`src/rtl/vregister_sequencer_if.sv`:
```
// -----------------------------------------------------------------------------
// vregister_sequencer_if
//   Command handshake bundle between a command source (master) and the
//   register sequencer (slave).
//
//   cmd_valid  master -> slave  command present
//   cmd_ready  slave  -> master sequencer can accept (only while idle)
//   cmd_op     master -> slave  0=LOAD 1=UP 2=DOWN 3=SEEK
//   cmd_data   master -> slave  LOAD value / SEEK target
//   cmd_count  master -> slave  step count for UP/DOWN
// -----------------------------------------------------------------------------
interface vregister_sequencer_if #(
    parameter int WIDTH     = 8,
    parameter int CNT_WIDTH = 8
);
    logic                 cmd_valid;
    logic                 cmd_ready;
    logic [1:0]           cmd_op;
    logic [WIDTH-1:0]     cmd_data;
    logic [CNT_WIDTH-1:0] cmd_count;

    modport master (
        output cmd_valid,
        output cmd_op,
        output cmd_data,
        output cmd_count,
        input  cmd_ready
    );

    modport slave (
        input  cmd_valid,
        input  cmd_op,
        input  cmd_data,
        input  cmd_count,
        output cmd_ready
    );
endinterface

```
`src/rtl/vregister_sequencer.sv`:
```
// -----------------------------------------------------------------------------
// vregister_sequencer
//   Command-side driver for a counting register with a 2-bit ctrl port
//   (NONE/LOAD/INCR/DECR). High-level commands (load, step up N, step down N,
//   seek to target) arrive over a valid/ready handshake and are expanded into
//   a cycle-by-cycle ctrl/data stream. A shadow copy tracks the register
//   output every cycle, and done pulses for one cycle when a command finishes.
//
//   clk         clock, all state updates on the rising edge
//   sync_reset  synchronous active-high reset
//   cmd         command handshake (slave side of vregister_sequencer_if)
//   ctrl        register ctrl: 0=NONE 1=LOAD 2=INCR 3=DECR (registered)
//   reg_data    register data_in, meaningful while ctrl=LOAD (registered)
//   shadow      mirror of the register output
//   busy        a command is in progress
//   done        one-cycle completion pulse
// -----------------------------------------------------------------------------
module vregister_sequencer #(
    parameter int WIDTH     = 8,
    parameter int CNT_WIDTH = 8
) (
    input  logic                   clk,
    input  logic                   sync_reset,
    vregister_sequencer_if.slave   cmd,
    output logic [1:0]             ctrl,
    output logic [WIDTH-1:0]       reg_data,
    output logic [WIDTH-1:0]       shadow,
    output logic                   busy,
    output logic                   done
);

    typedef enum logic [1:0] {
        ST_IDLE = 2'd0,
        ST_LOAD = 2'd1,
        ST_STEP = 2'd2
    } state_t;

    localparam logic [1:0] OP_LOAD = 2'd0;
    localparam logic [1:0] OP_UP   = 2'd1;
    localparam logic [1:0] OP_DOWN = 2'd2;
    localparam logic [1:0] OP_SEEK = 2'd3;

    localparam logic [1:0] CTRL_NONE = 2'd0;
    localparam logic [1:0] CTRL_LOAD = 2'd1;
    localparam logic [1:0] CTRL_INCR = 2'd2;
    localparam logic [1:0] CTRL_DECR = 2'd3;

    localparam logic [WIDTH-1:0]     ONE_W   = {{(WIDTH-1){1'b0}}, 1'b1};
    localparam logic [CNT_WIDTH-1:0] ONE_C   = {{(CNT_WIDTH-1){1'b0}}, 1'b1};
    localparam logic [CNT_WIDTH-1:0] ZERO_C  = '0;

    state_t               state_q,    state_d;
    logic [1:0]           ctrl_q,     ctrl_d;
    logic [WIDTH-1:0]     reg_data_q, reg_data_d;
    logic [WIDTH-1:0]     shadow_q,   shadow_d;
    logic                 done_q,     done_d;
    logic [CNT_WIDTH-1:0] remain_q,   remain_d;
    logic [WIDTH-1:0]     target_q,   target_d;
    logic                 dir_up_q,   dir_up_d;
    logic                 seek_q,     seek_d;

    // Value the shadow (and the register) will hold after the current step.
    logic [WIDTH-1:0]     step_val;
    logic                 last_step;

    assign step_val  = dir_up_q ? (shadow_q + ONE_W) : (shadow_q - ONE_W);

    // A SEEK ends on the edge where the shadow lands on the target; UP/DOWN
    // end when the final counted step is being issued.
    assign last_step = seek_q ? (step_val == target_q) : (remain_q == ONE_C);

    // Next-state and next-output logic. ctrl is computed one cycle ahead so
    // that the registered ctrl lines up with the state it belongs to: the
    // accepting edge already loads the first LOAD/INCR/DECR code.
    always_comb begin
        state_d    = state_q;
        ctrl_d     = CTRL_NONE;
        reg_data_d = reg_data_q;
        shadow_d   = shadow_q;
        done_d     = 1'b0;
        remain_d   = remain_q;
        target_d   = target_q;
        dir_up_d   = dir_up_q;
        seek_d     = seek_q;

        case (state_q)
            ST_IDLE: begin
                if (cmd.cmd_valid) begin
                    case (cmd.cmd_op)
                        OP_LOAD: begin
                            state_d    = ST_LOAD;
                            ctrl_d     = CTRL_LOAD;
                            reg_data_d = cmd.cmd_data;
                        end
                        OP_UP, OP_DOWN: begin
                            seek_d   = 1'b0;
                            dir_up_d = (cmd.cmd_op == OP_UP);
                            remain_d = cmd.cmd_count;
                            if (cmd.cmd_count == ZERO_C) begin
                                done_d = 1'b1;
                            end else begin
                                state_d = ST_STEP;
                                ctrl_d  = (cmd.cmd_op == OP_UP) ? CTRL_INCR : CTRL_DECR;
                            end
                        end
                        default: begin
                            // SEEK: direction from an unsigned compare, so the
                            // walk never crosses the wrap point.
                            seek_d   = 1'b1;
                            target_d = cmd.cmd_data;
                            dir_up_d = (cmd.cmd_data > shadow_q);
                            if (cmd.cmd_data == shadow_q) begin
                                done_d = 1'b1;
                            end else begin
                                state_d = ST_STEP;
                                ctrl_d  = (cmd.cmd_data > shadow_q) ? CTRL_INCR : CTRL_DECR;
                            end
                        end
                    endcase
                end
            end

            ST_LOAD: begin
                shadow_d = reg_data_q;
                done_d   = 1'b1;
                state_d  = ST_IDLE;
            end

            ST_STEP: begin
                shadow_d = step_val;
                remain_d = remain_q - ONE_C;
                if (last_step) begin
                    done_d  = 1'b1;
                    state_d = ST_IDLE;
                end else begin
                    ctrl_d  = dir_up_q ? CTRL_INCR : CTRL_DECR;
                end
            end

            default: begin
                state_d = ST_IDLE;
            end
        endcase
    end

    // State and output registers. Reset aborts any command in flight without
    // a done pulse; the register is expected to be reset on the same edge so
    // a zero shadow stays truthful.
    always_ff @(posedge clk) begin
        if (sync_reset) begin
            state_q    <= ST_IDLE;
            ctrl_q     <= CTRL_NONE;
            reg_data_q <= '0;
            shadow_q   <= '0;
            done_q     <= 1'b0;
            remain_q   <= '0;
            target_q   <= '0;
            dir_up_q   <= 1'b0;
            seek_q     <= 1'b0;
        end else begin
            state_q    <= state_d;
            ctrl_q     <= ctrl_d;
            reg_data_q <= reg_data_d;
            shadow_q   <= shadow_d;
            done_q     <= done_d;
            remain_q   <= remain_d;
            target_q   <= target_d;
            dir_up_q   <= dir_up_d;
            seek_q     <= seek_d;
        end
    end

    assign cmd.cmd_ready = (state_q == ST_IDLE);
    assign busy          = (state_q != ST_IDLE);
    assign ctrl          = ctrl_q;
    assign reg_data      = reg_data_q;
    assign shadow        = shadow_q;
    assign done          = done_q;

endmodule
```
`src/flat_wrapper.sv`:
```
// flat-port wrapper written by rule: the top's interface ports become plain ports
module vregister_sequencer_flat 
#(
    parameter int WIDTH     = 8,
    parameter int CNT_WIDTH = 8
)
  (clk, sync_reset, ctrl, reg_data, shadow, busy, done, cmd_cmd_valid, cmd_cmd_op, cmd_cmd_data, cmd_cmd_count, cmd_cmd_ready);
  vregister_sequencer_if #(.WIDTH(WIDTH), .CNT_WIDTH(CNT_WIDTH)) cmd_i ();
  input  logic clk;
  input  logic sync_reset;
  output logic [1:0] ctrl;
  output logic [WIDTH-1:0] reg_data;
  output logic [WIDTH-1:0] shadow;
  output logic busy;
  output logic done;
  input wire logic [$bits(cmd_i.cmd_valid)-1:0] cmd_cmd_valid;
  input wire logic [$bits(cmd_i.cmd_op)-1:0] cmd_cmd_op;
  input wire logic [$bits(cmd_i.cmd_data)-1:0] cmd_cmd_data;
  input wire logic [$bits(cmd_i.cmd_count)-1:0] cmd_cmd_count;
  output wire logic [$bits(cmd_i.cmd_ready)-1:0] cmd_cmd_ready;
  assign cmd_i.cmd_valid = cmd_cmd_valid;
  assign cmd_i.cmd_op = cmd_cmd_op;
  assign cmd_i.cmd_data = cmd_cmd_data;
  assign cmd_i.cmd_count = cmd_cmd_count;
  assign cmd_cmd_ready = cmd_i.cmd_ready;
  vregister_sequencer #(.WIDTH(WIDTH), .CNT_WIDTH(CNT_WIDTH)) u_core (.clk(clk), .sync_reset(sync_reset), .cmd(cmd_i), .ctrl(ctrl), .reg_data(reg_data), .shadow(shadow), .busy(busy), .done(done));
endmodule
```
`config.mk`:
```
export PLATFORM = ihp-sg13g2
export DESIGN_NAME = vregister_sequencer_flat
export DESIGN_NICKNAME = d
export VERILOG_FILES = /design/src/rtl/vregister_sequencer_if.sv /design/src/rtl/vregister_sequencer.sv /design/src/flat_wrapper.sv
export SDC_FILE = /design/constraint.sdc
export NUM_CORES = 1
export LEC_CHECK = 0
export ABC_AREA = 1
export BUFFER_PORTS_ARGS = -buffer_cell sg13g2_buf_2
export CAP_MARGIN = 10
export CORE_ASPECT_RATIO = 0.5
export CORE_MARGIN = 25
export CORE_UTILIZATION = 26
export CTS_BUF_LIST = sg13g2_buf_4 sg13g2_buf_8
export CTS_CLUSTER_SIZE = 5
export DETAILED_ROUTE_END_ITERATION = 8
export PLACE_DENSITY = 0.5
export SLEW_MARGIN = 20
export SYNTH_ARGS = -nofsm -noshare
export SYNTH_HDL_FRONTEND = slang
export SYNTH_SLANG_ARGS = --single-unit
```
`constraint.sdc`:
```
create_clock -name clk -period 1.9 [get_ports clk]
set_clock_uncertainty 0.2 [all_clocks]
set_input_delay 0.475 -clock clk [delete_from_list [all_inputs] [get_ports clk]]
set_output_delay 0.475 -clock clk [all_outputs]
set_load 0.1 [all_outputs]
```
# Word-level counts from Yosys, hierarchy flattened
# Cells that the tools add are included.
# totals
ff_bits	39
in_bits	21
# op_classes
n_addsub	3
order_cmp	1
bitwise_logic	2
muxes	29
n_eq_ne	12
n_reduce_logical	13
# ops
operator	n
case mux 8 bit (2 select lines)	2
two-way mux 8 bit	3
== test 8 bit	2
two-way mux 2 bit	8
case mux 2 bit (2 select lines)	4
subtractor 8 x 1 -> 8 bit (second input constant)	2
AND reduction 3 bit	4
adder 8 x 1 -> 8 bit (second input constant)	1
== test 8 x 1 -> 1 bit (second input constant)	1
> comparator 8 bit	1
logical NOT 8 bit	1
two-way mux 1 bit	8
case mux 1 bit (2 select lines)	3
nonzero test 2 bit	3
== test 2 x 1 -> 1 bit (second input constant)	2
== test 2 bit (second input constant)	2
logical NOT 2 bit	2
!= test 2 x 1 -> 1 bit (second input constant)	2
!= test 4 bit (second input constant)	1
AND reduction 4 bit	1
!= test 3 bit (second input constant)	1
case mux 1 bit (3 select lines)	1
OR reduction 3 bit	1
!= test 2 bit (second input constant)	1
2 further kinds	3

# Logic depth before layout (Yosys ltp)
# Gate-level depths: netlist (run 1).
# logic_depth
depth_word	6
ltp_mapped	18
mapped_depth_nobuf	18

# Least setup slack after synthesis (run 1)
# No wires, ideal clock.
# synth_path
path_kind	register to register
startpoint	register u_core.state_q[0]
endpoint	register u_core.target_q[6]
path_stages_with_launch	8
t_arrival_ns	2.336
setup_time_ns	0.126
period_less_slack_ns	2.662
setup_slack_ns	-0.762
cell_sequence	dfrbpq_1 -> nor2_1 -> inv_1 -> nor2_1 -> nand2_1 -> buf_1 -> o21ai_1 -> a21oi_1
# synth_between
elab_chain_cells	2
# synth_rtl
item	line_no	source
from (decl)	vregister_sequencer.sv:52	state_t state_q, state_d;
from (signal assigned)	vregister_sequencer.sv:161	state_q <= state_d;
logical NOT 2 bit	--	
net cmd_cmd_ready	flat_wrapper.sv:20	output wire logic [$bits(cmd_i.cmd_ready)-1:0] cmd_cmd_ready;
AND reduction 3 bit (no source line)	--	
to (signal assigned)	vregister_sequencer.sv:167	target_q <= target_d;
to (decl)	vregister_sequencer.sv:58	logic [WIDTH-1:0] target_q, target_d;
# The timed path passes the listed nets, and every way through them passes these cells.
# A chain may end at the register's enable or synchronous reset.

# Final worst setup path (run 1)
# layout_path
startpoint	register u_core.dir_up_q
endpoint	register u_core.done_q, in the netlist u_core.done
# layout_between
elab_chain_cells	5
# layout_rtl
item	line_no	source
from (decl)	vregister_sequencer.sv:59	logic dir_up_q, dir_up_d;
from (signal assigned)	vregister_sequencer.sv:168	dir_up_q <= dir_up_d;
two-way mux 8 bit	vregister_sequencer.sv:66	assign step_val = dir_up_q ? (shadow_q + ONE_W) : (shadow_q - ONE_W);
== test 8 bit	vregister_sequencer.sv:70	assign last_step = seek_q ? (step_val == target_q) : (remain_q == ONE_C);
two-way mux 1 bit	vregister_sequencer.sv:70	
two-way mux 1 bit	vregister_sequencer.sv:132	if (last_step) begin
case mux 1 bit (3 select lines)	vregister_sequencer.sv:86	case (state_q)
to (signal assigned)	vregister_sequencer.sv:165	done_q <= done_d;
to (decl)	vregister_sequencer.sv:56	logic done_q, done_d;
# No other way between the ends.

==> results of run 1 <==
==> cell usage in the layout (no fill, tap or decap) <==
master / count
nand3b_1: 1
xor2_1: 6
nand2_2: 11
dfrbpq_2: 4
buf_1: 31
nor4_1: 3
nor3_1: 8
nor2_1: 22
buf_2: 47
dfrbpq_1: 35
nor2_2: 2
buf_4: 1
a221oi_1: 4
a22oi_1: 15
a21o_1: 2
a21oi_1: 39
nor2b_2: 1
xnor2_1: 9
nand2_1: 39
nand4_1: 5
tiehi: 39
inv_16: 1
inv_1: 59
o21ai_1: 28
inv_4: 1
nand3_1: 25
buf_8: 10
nor2b_1: 4
==> stage by stage <==
stage / std cells / power [mW] / util [%] / setup WS (ns) / hold WS, ns
finish: 452 / 2.47 / 33.4 / 0.0992 / 0.103
global route: 452 / 2.60 / 33.4 / -0.0389 / 0.112
CTS: 448 / 2.47 / 33.1 / 0.00270 / 0.104
detailed placement: 433 / 1.86 / 31.6 / -0.0212 / 0.0954
global placement: 433 / 1.87 / 31.6 / -0.0188 / 0.0934
floorplan: 365 / 1.70 / - / 0.0294 / 0.0755
==> synth_stat cells <==
library cell | n | area [um2]
nand3b_1 | 1 | 12.7
dfrbpq_1 | 39 | 1910
nor4_1 | 3 | 32.7
buf_2 | 1 | 9.07
tiehi | 1 | 7.26
xor2_1 | 6 | 87.1
a21o_1 | 2 | 25.4
a221oi_1 | 4 | 58.1
inv_16 | 1 | 34.5
nand2_1 | 45 | 327
nor2_2 | 1 | 10.9
a22oi_1 | 15 | 163
buf_16 | 1 | 45.4
a21oi_1 | 39 | 354
nand3_1 | 25 | 227
nor2b_1 | 5 | 45.4
xnor2_1 | 9 | 131
inv_1 | 54 | 294
nand2_2 | 5 | 54.4
o21ai_1 | 28 | 254
nand4_1 | 5 | 54.4
buf_1 | 6 | 43.5
nor2_1 | 23 | 167
nor3_1 | 8 | 72.6
==> timing repair <==
| item | CTS | global route |
|---|---|---|
| setup buffers | 0 | 4 |
| resized for setup | 0 | 11 |
| setup endpoints to repair | 1 | 4 |
| pin swaps | 1 | 7 |
==> power by group <==
group	internal, mW	switching (mW)	total [mW]
logic	0.207	0.417	0.624
registers	1.20	0.0434	1.25
clock network	0.357	0.239	0.596
total	1.77	0.699	2.47
==> layer usage <==
metal	vias to the layer above	global-route usage, %	wire, um
Metal1	1332	-	-
Metal2	1014	9.82	5440
Metal3	23	7.48	4640
Metal4	0	0	107
Metal5	-	0	0
==> registers in the layout, indices dropped and copies added (netlist names) <==
register and flops:
u_core.ctrl 2, u_core.dir_up_q 1, u_core.done 1, u_core.reg_data 8, u_core.remain_q 8, u_core.seek_q 1, u_core.shadow 8, u_core.state_q 2
u_core.target_q 8
==> cells by family (layout without fill, tap and decap cells) <==
family	count (synthesis)	count (layout)	share of synthesized area, %
AND/OR/NAND/NOR	121	121	22.7
flip-flops	39	39	43.2
other	1	39	0.164
XOR/XNOR	15	15	4.93
buffers and inverters	63	150	9.65
AO/OA/AOI/OAI	88	88	19.3
==> worst min-delay path, delay by kind of cell (launching register included) <==
kind | cells | cell delay (ns)
buffers and inverters | 1 | 0.04
flip-flops | 1 | 0.17
AO/OA/AOI/OAI | 1 | 0.05
==> worst max-delay path by stage <==
stage / start / endpoint / slack [ns]
3_5_place_dp: cmd_cmd_data[7] / u_core.done$_SDFF_PP0_ / -0.02
3_3_place_gp: cmd_cmd_data[7] / u_core.ctrl[1]$_SDFF_PP0_ / -0.02
5_1_grt: u_core.dir_up_q$_SDFFE_PP0P_ / u_core.done$_SDFF_PP0_ / -0.04
2_1_floorplan: u_core.state_q[0]$_SDFFE_PP0P_ / u_core.target_q[6]$_SDFFE_PP0P_ / 0.03
4_1_cts: u_core.dir_up_q$_SDFFE_PP0P_ / u_core.done$_SDFF_PP0_ / 0.003
6_report: u_core.dir_up_q$_SDFFE_PP0P_ / u_core.done$_SDFF_PP0_ / 0.1
==> final cells by class <==
type	count	share of cell area, %
Multi-Input combinational cell	224	37.8
Timing Repair Buffer	80	12.4
Sequential cell	39	34.4
Clock inverter	6	0.586
Inverter	55	5.99
Tie cell	39	5.08
Clock buffer	9	3.81
==> impl_metrics.json, run 1 <==
{
  "outcome": "completed",
  "drv_fanout": 0,
  "fin_area_mm2": 0.00557,
  "nFillCells": 1170,
  "globalRouteOverflowTotal": 0,
  "min_to": "u_core.target_q[1]$_SDFFE_PP0P_",
  "routedWlPerCell_um": 22.5,
  "clk_pin_slew_worst_paths_ns": 0.03,
  "cp_num_cells": 14,
  "hpwl_mm": 8.10,
  "hold_start": "u_core.target_q[1]$_SDFFE_PP0P_",
  "tap_cells": 0,
  "syn_inst": 327,
  "r2r-start": "u_core.dir_up_q$_SDFFE_PP0P_",
  "critPathSlowestCell": "dfrbpq_2",
  "synth-seq-area-share_pct": 43.2,
  "path_class": "flop to flop",
  "hp-class": "flop to flop",
  "worst_ep_arrival_time_ns": 1.65,
  "clk_latency_ns": 0.18,
  "port_buffers": 41,
  "cts-hold-fix-buffers": 0,
  "tns_ns": 0,
  "core_mm2": 0.0167,
  "vias_per_cell": 5.24,
  "netlist-cell-type-count": 24,
  "yosys_warnings": 1,
  "power_density_mw_per_mm2": 443,
  "synth_seq_cells": 39,
  "fin_nets": 469,
  "numCtsBuffers": 9,
  "drv_slew": 0,
  "cts_tree": "built",
  "place.gp.congestion": 0.494,
  "drt.antenna.violating_nets": 0,
  "hold_path_depth": 2,
  "worst_pin_slew_ns": 0.524,
  "final_hold_viol_count": 0,
  "cp_num_buf_inv": 3,
  "fin_crit_sh_pct": 94.8,
  "root_buffer": "buf_8",
  "peakVddDrop_mv": 7.17,
  "cp.required_ns": 1.74,
  "wirelength_mm": 10.2,
  "cts_max_path_buffers": 2,
  "rows": 24,
  "ff2ff_setup_slack_ns": 0.1,
  "grt_use_total_pct": 4.26,
  "die_y_um": 142,
  "r2r_end": "u_core.done$_SDFF_PP0_",
  "startpoint_type": "flop",
  "fmax_mhz": 555,
  "dr.pass1.iters": 4,
  "max_stage_delay_ns": 0.19,
  "ios": 42,
  "setup_violations": 0,
  "htreeDepth": 3,
  "first_global_vias": 2574,
  "drtIter0Drc": 99,
  "path_cells": "buf_8, buf_2, xor2_1, nor2b_1, nand2_2, nand3_1, nand3_1, nand3_1, nand2_2, nand3_1, buf_4, nand2_2, nand2_2, a22oi_1",
  "crit_path_end_kind": "flop",
  "die_w_um": 234,
  "rsz0062_at_grt": "true",
  "vias": 2369,
  "clock-sinks": 39,
  "layout-drive-gt1-share_pct": 17.3,
  "area_delta_synth_final_pct": 26.1,
  "drc_errors": 0,
  "crit_family": "simple AND/OR/NAND/NOR gates",
  "fin_crit_ns": 1.80,
  "syn-cell-area_mm2": 0.00442,
  "grt_pass1_wl_mm": 15.9,
  "seqCellArea_mm2": 0.00192,
  "postPlaceCellArea_mm2": 0.00527,
  "grt_start_max_net_pins": 9,
  "initial_core_util_pct": 26.5,
  "worst-r2r-cell-count": 14,
  "relSlewSlack_pct": 79.1,
  "leakagePower_nw": 706,
  "multiInputGateArea_mm2": 0.00210,
  "die-area_mm2": 0.0333,
  "cap_violations": 0,
  "n_antenna_cell": 0,
  "antenna_found_initial": 0,
  "synth_area_per_cell_um2": 13.5,
  "path_max_fanout": 6
}
(Power assumes the default switching activity.)
==> run 2, diff against run 1 <==
Settings changed: ABC_AREA 1 to default, PLACE_DENSITY 0.5 to 0.49.
==> run 2 against run 1 <==
Net effect: via count increased by 7.3%; highest routed layer is now Metal5; core utilization decreased by 1.1 points; power increased by 2.7%.
==> impl_metrics.json, run 2 <==
{
  "outcome": "completed",
  "syn_inst": 345,
  "vias_per_cell": 5.48,
  "wl_metal2_mm": 5.81,
  "synth_top_area_share_pct": 39.4,
  "antenna_found_initial": 0,
  "grt_use_total_pct": 4.21,
  "initial_core_util_pct": 26.7,
  "clock-sinks": 39,
  "fmax_mhz": 565,
  "synth-seq-area-share_pct": 39.4,
  "worst_ep_arrival_time_ns": 1.62,
  "power_mw": 2.53,
  "path_max_fanout": 7,
  "root_buffer": "buf_8",
  "cap_violations": 0,
  "globalRouteOverflowTotal": 0,
  "drt.antenna.violating_nets": 0,
  "wl_metal4_um": 113,
  "wirelength_mm": 11.1,
  "metal3_length_mm": 5.15,
  "syn-cell-area_mm2": 0.00485,
  "routedWlPerCell_um": 23.9,
  "leakagePower_nw": 783,
  "drv_slew": 0,
  "ff2ff_setup_slack_ns": 0.13,
  "nFillCells": 1254,
  "drc_errors": 0,
  "rsz0062_at_grt": "false",
  "fin_util_pct": 32.4,
  "vias": 2541,
  "tap_cells": 0,
  "dp_cells": 446,
  "grt_start_max_net_pins": 9,
  "synth_area_leaders": "dfrbpq_1 39%, a21oi_1 8.6%, nand2_1 7.5%, nor2_1 4.8%, xor2_1 4.2%",
  "path_class": "flop to flop",
  "drv_fanout": 0,
  "synth_seq_cells": 39,
  "die_w_um": 243,
  "die-area_mm2": 0.0356,
  "yosysTopAreaCell": "dfrbpq_1",
  "synth_flop_cell": "dfrbpq_1",
  "crit_path_end_kind": "flop",
  "fin_nets": 480,
  "yosys_warnings": 1,
  "hp-class": "flop to flop",
  "layout-drive-gt1-share_pct": 14.2,
  "fin_crit_ns": 1.77,
  "synth.most_common_cell": "nand2_1",
  "postPlaceCellArea_mm2": 0.00562,
  "grt_pass1_wl_mm": 16.9,
  "seqCellArea_mm2": 0.00191,
  "synth_area_per_cell_um2": 14.1,
  "ios": 42,
  "final_hold_viol_count": 0,
  "peakVddDrop_mv": 4.72,
  "htreeDepth": 3,
  "n_antenna_cell": 0,
  "clk_latency_ns": 0.18,
  "first_global_vias": 2650,
  "clk_pin_slew_worst_paths_ns": 0.03,
  "core_mm2": 0.0182,
  "numCtsBuffers": 9,
  "relSlewSlack_pct": 90.4,
  "synthTopCellsByCount": "50 x nand2_1, 46 x a21oi_1, 39 x dfrbpq_1",
  "cts_tree": "built",
  "worst_pin_slew_ns": 0.241,
  "r2r-start": "u_core.dir_up_q$_SDFFE_PP0P_",
  "die_y_um": 147,
  "multiInputGateArea_mm2": 0.00265,
  "startpoint_type": "flop",
  "cts_max_path_buffers": 2,
  "rows": 25,
  "power_density_mw_per_mm2": 430,
  "stdcell_count": 464,
  "fin_area_mm2": 0.00589,
  "crit_path_end": "u_core.ctrl[0]$_SDFF_PP0_",
  "crit_start": "u_core.dir_up_q$_SDFFE_PP0P_",
  "worst-r2r-cell-count": 8,
  "final_common_cell": "nand2_1",
  "hpwl_mm": 9.03,
  "port_buffers": 41,
  "cp.required_ns": 1.75,
  "place.gp.congestion": 0.475,
  "final_cell_mix": "50 x nand2_1, 49 x buf_2, 46 x a21oi_1",
  "netlist-cell-type-count": 34,
  "ctsResizeCount": 0,
  "setup_violations": 0,
  "r2r_end": "u_core.ctrl[0]$_SDFF_PP0_",
  "dr.pass1.iters": 4,
  "fin_crit_sh_pct": 93.2,
  "area_delta_synth_final_pct": 21.4,
  "tns_ns": 0,
  "drtIter0Drc": 121
}
## run 2: cell types whose count changed after synthesis, sizes merged, moves of 9 or more
cell | before | now
nor2b | 5 | 14
and2 | 0 | 9
nand2b | 0 | 21
nand3 | 25 | 6
o21ai | 28 | 15
buf | 8 | 22
a22oi | 15 | 0
inv | 55 | 12
## run 2: worst min path at each step
stage	start	end	slack, ns	cells after the start
5_1_grt	u_core.target_q[6]$_SDFFE_PP0P_	u_core.target_q[6]$_SDFFE_PP0P_	0.12	2
6_report	u_core.reg_data[7]$_SDFFE_PP0P_	u_core.reg_data[7]$_SDFFE_PP0P_	0.11	2
3_3_place_gp	u_core.target_q[6]$_SDFFE_PP0P_	u_core.target_q[6]$_SDFFE_PP0P_	0.1	2
2_1_floorplan	u_core.remain_q[0]$_SDFFE_PP0P_	u_core.remain_q[0]$_SDFFE_PP0P_	0.07	1
3_5_place_dp	u_core.reg_data[7]$_SDFFE_PP0P_	u_core.reg_data[7]$_SDFFE_PP0P_	0.1	2
4_1_cts	u_core.reg_data[7]$_SDFFE_PP0P_	u_core.reg_data[7]$_SDFFE_PP0P_	0.11	2
## run 2: through the flow
| step | hold slack (ns) | worst slack (ns) |
|---|---|---|
| finish | 0.106 | 0.129 |
| global route | 0.124 | 0.00556 |
| CTS | 0.107 | 0.123 |
| detailed placement | 0.0983 | 0.0336 |
| global placement | 0.0962 | 0.0295 |
| floorplan | 0.0747 | 0.0511 |
## run 2: cell families (layout without fill, tap and decap cells)
family                    count (synthesis)  after routing  synth area share, %
other                                     1             39                0.150
DFF                                      39             39                 39.4
and+or+nand+nor                         169            169                 30.6
muxes                                     4              4                 1.53
xor gates and xnor gates                 23             23                 6.88
buffers and inverters                    34            115                 5.91
AOI/OAI and AO/OA                        75             75                 15.5
## run 2: timing repair
item / in CTS / in global routing
setup buffers: 0 / 2
hold endpoints to repair: 0 / 0
setup endpoints to repair: 0 / 4
hold buffers: 0 / 0
## run 2: area by class of cell
cell class,count,share of cell area [%]
sequential,39,32.5
clock inverter,7,0.647
timing repair buffer,87,12.4
clock buffer,9,3.61
multi-input combinational,271,45.0
tie,39,4.81
inverter,12,1.11
## run 2: report_power, final
| part | internal [mW] | switching, mW |
|---|---|---|
| combinational | 0.247 | 0.431 |
| clock | 0.359 | 0.242 |
| sequential | 1.21 | 0.0455 |
## run 2: layer usage
| metal | part of all wire, % | up-vias | track usage (%) |
|---|---|---|---|
| Metal1 | - | 1402 | - |
| Metal2 | 52 | 1106 | 9.58 |
| Metal3 | 46 | 31 | 7.45 |
| Metal4 | 1.0 | 2 | 0 |
| Metal5 | 0.054 | - | 0 |
## run 2: critical path, cell delays in order, from the launching register on
cell,delay [ns]
dfrbpq_1,0.27
and4_1,0.25
nor2_1,0.06
or4_2,0.23
a221oi_1,0.17
nand4_1,0.19
buf_1,0.13
nand2_1,0.08
o21ai_1,0.07
==> run 3, diff against run 2 <==
Settings changed: CORE_ASPECT_RATIO 0.5 to 1.5, SETUP_SLACK_MARGIN from default to 0.05.
==> run 3 against run 2 <==
Net effect: combinational power fell by 1%; global-route usage rose by 0.35 points; fmax is 1.6% higher.
==> impl_metrics.json, run 3 (synthesized netlist as in run 2, its figures left out) <==
{
  "metal3_length_mm": 4.61,
  "vias_per_cell": 5.67,
  "stdcell_count": 457,
  "drt.antenna.violating_nets": 0,
  "p_comb_share_pct": 26.4,
  "cts_tree": "built",
  "wl_metal2_mm": 6.64,
  "cts-hold-fix-buffers": 0,
  "vias": 2592,
  "grt_use_total_pct": 4.56,
  "clkPwrFrac_pct": 23.8,
  "drv_fanout": 0,
  "die_w_um": 162,
  "grt_start_max_net_pins": 9,
  "pre_cts_slack_ns": 0.0842,
  "tns_ns": 0,
  "ctsResizeCount": 0,
  "cp_num_buf_inv": 1,
  "leakagePower_nw": 769,
  "dp_cells": 441,
  "clock-sinks": 39,
  "wirelength_mm": 11.5,
  "first_global_vias": 2628,
  "dr.pass1.iters": 4,
  "n_antenna_cell": 0,
  "layout_setup_ws_ns": 0.157,
  "swShare_pct": 28.3,
  "max_stage_delay_ns": 0.27,
  "path_cells": "and4_2, nor2_1, or4_2, a221oi_1, nand4_1, buf_1, a221oi_1",
  "routedWlPerCell_um": 25.3,
  "cap_violations": 0,
  "hpwl_mm": 9.47,
  "worst_ep_arrival_time_ns": 1.58,
  "power_density_mw_per_mm2": 433,
  "setup_violations": 0,
  "crit_start": "u_core.shadow[1]$_SDFFE_PP0P_",
  "drv_slew": 0,
  "crit_top_cell": "a221oi_1",
  "area_delta_synth_final_pct": 20.5,
  "clk_pin_slew_worst_paths_ns": 0.03,
  "hold_start": "u_core.target_q[6]$_SDFFE_PP0P_",
  "die_y_um": 217,
  "fmax_mhz": 574,
  "tap_cells": 0,
  "peakVddDrop_mv": 4.29,
  "antenna_found_initial": 0,
  "die-area_mm2": 0.0351,
  "ff2ff_setup_slack_ns": 0.16,
  "cts_setup_buffers": 0,
  "internal-power_mw": 1.81,
  "drtIter0Drc": 109,
  "final_hold_viol_count": 0,
  "final_cell_mix": "50 x nand2_1, 46 x a21oi_1, 42 x buf_2",
  "layout-drive-gt1-share_pct": 13.3,
  "rows": 43,
  "crit_family": "simple AND/OR/NAND/NOR gates",
  "cts_max_path_buffers": 2,
  "crit_path_end_kind": "flop",
  "clk_latency_ns": 0.18,
  "r2r-start": "u_core.shadow[1]$_SDFFE_PP0P_",
  "core_mm2": 0.0180,
  "relSlewSlack_pct": 87.3,
  "htreeDepth": 3,
  "final_common_cell": "nand2_1",
  "initial_core_util_pct": 26.9,
  "place.gp.congestion": 0.482,
  "port_buffers": 41,
  "grt_pass1_wl_mm": 17.7,
  "seq_power_share_pct": 49.8,
  "cp.required_ns": 1.74,
  "fin_crit_ns": 1.74,
  "fin_crit_sh_pct": 91.7,
  "root_buffer": "buf_8",
  "fin_nets": 473,
  "critPathSlowestCell": "and4_2",
  "hp-class": "flop to flop",
  "startpoint_type": "flop",
  "rsz0062_at_grt": "false",
  "numCtsBuffers": 9,
  "drc_errors": 0,
  "worst_pin_slew_ns": 0.319,
  "switching_power_mw": 0.717,
  "path_max_fanout": 8,
  "wl_metal4_um": 299,
  "globalRouteOverflowTotal": 0,
  "ios": 42,
  "outcome": "completed",
  "path_class": "flop to flop"
}
run 3: worst paths after layout:
path | end | cells past startpoint
max reg2reg | u_core.done$_SDFF_PP0_ | 7
min | u_core.target_q[6]$_SDFFE_PP0P_ | 2
min reg2reg | u_core.target_q[6]$_SDFFE_PP0P_ | 2
max | u_core.done$_SDFF_PP0_ | 7
run 3: power groups by stage:
stage	combinational [mW]	sequential (mW)	clock, mW
3_3_place_gp	0.667	1.27	0
4_1_cts	0.673	1.26	0.613
6_report	0.669	1.26	0.602
3_5_place_dp	0.670	1.27	0
5_1_grt	0.732	1.27	0.649
2_1_floorplan	0.412	1.37	0
run 3: per-stage QoR:
step | area (um2) | power [mW] | utilization, % | hold WS [ns]
floorplan | 5130 | 1.78 | - | 0.0747
global placement | 5580 | 1.94 | 31.0 | 0.0966
detailed placement | 5580 | 1.94 | 31.0 | 0.104
CTS | 5830 | 2.55 | 32.4 | 0.112
global route | 5840 | 2.65 | 32.4 | 0.130
finish | 5840 | 2.53 | 32.4 | 0.108
run 3: metal layers:
metal	up-vias	share of wire, %	GRT usage [%]
Metal5	-	0	0
Metal4	0	2.6	0.0887
Metal3	49	40	6.47
Metal2	1162	57	12.3
Metal1	1381	-	-
run 3: layout make-up:
cell class                      count  area, um2
Inverter                           12       65.3
Multi-Input combinational cell    271       2650
Clock buffer                        9        212
Sequential cell                    39       1910
Clock inverter                      7       38.1
Fill cell                        1271      12200
Timing Repair Buffer               80        680
Tie cell                           39        283
run 3: tightest hold or removal path, stage by stage, from the launching register on:
cell      delay [ns]
dfrbpq_1        0.18
nand2_1         0.04
a21oi_1         0.05
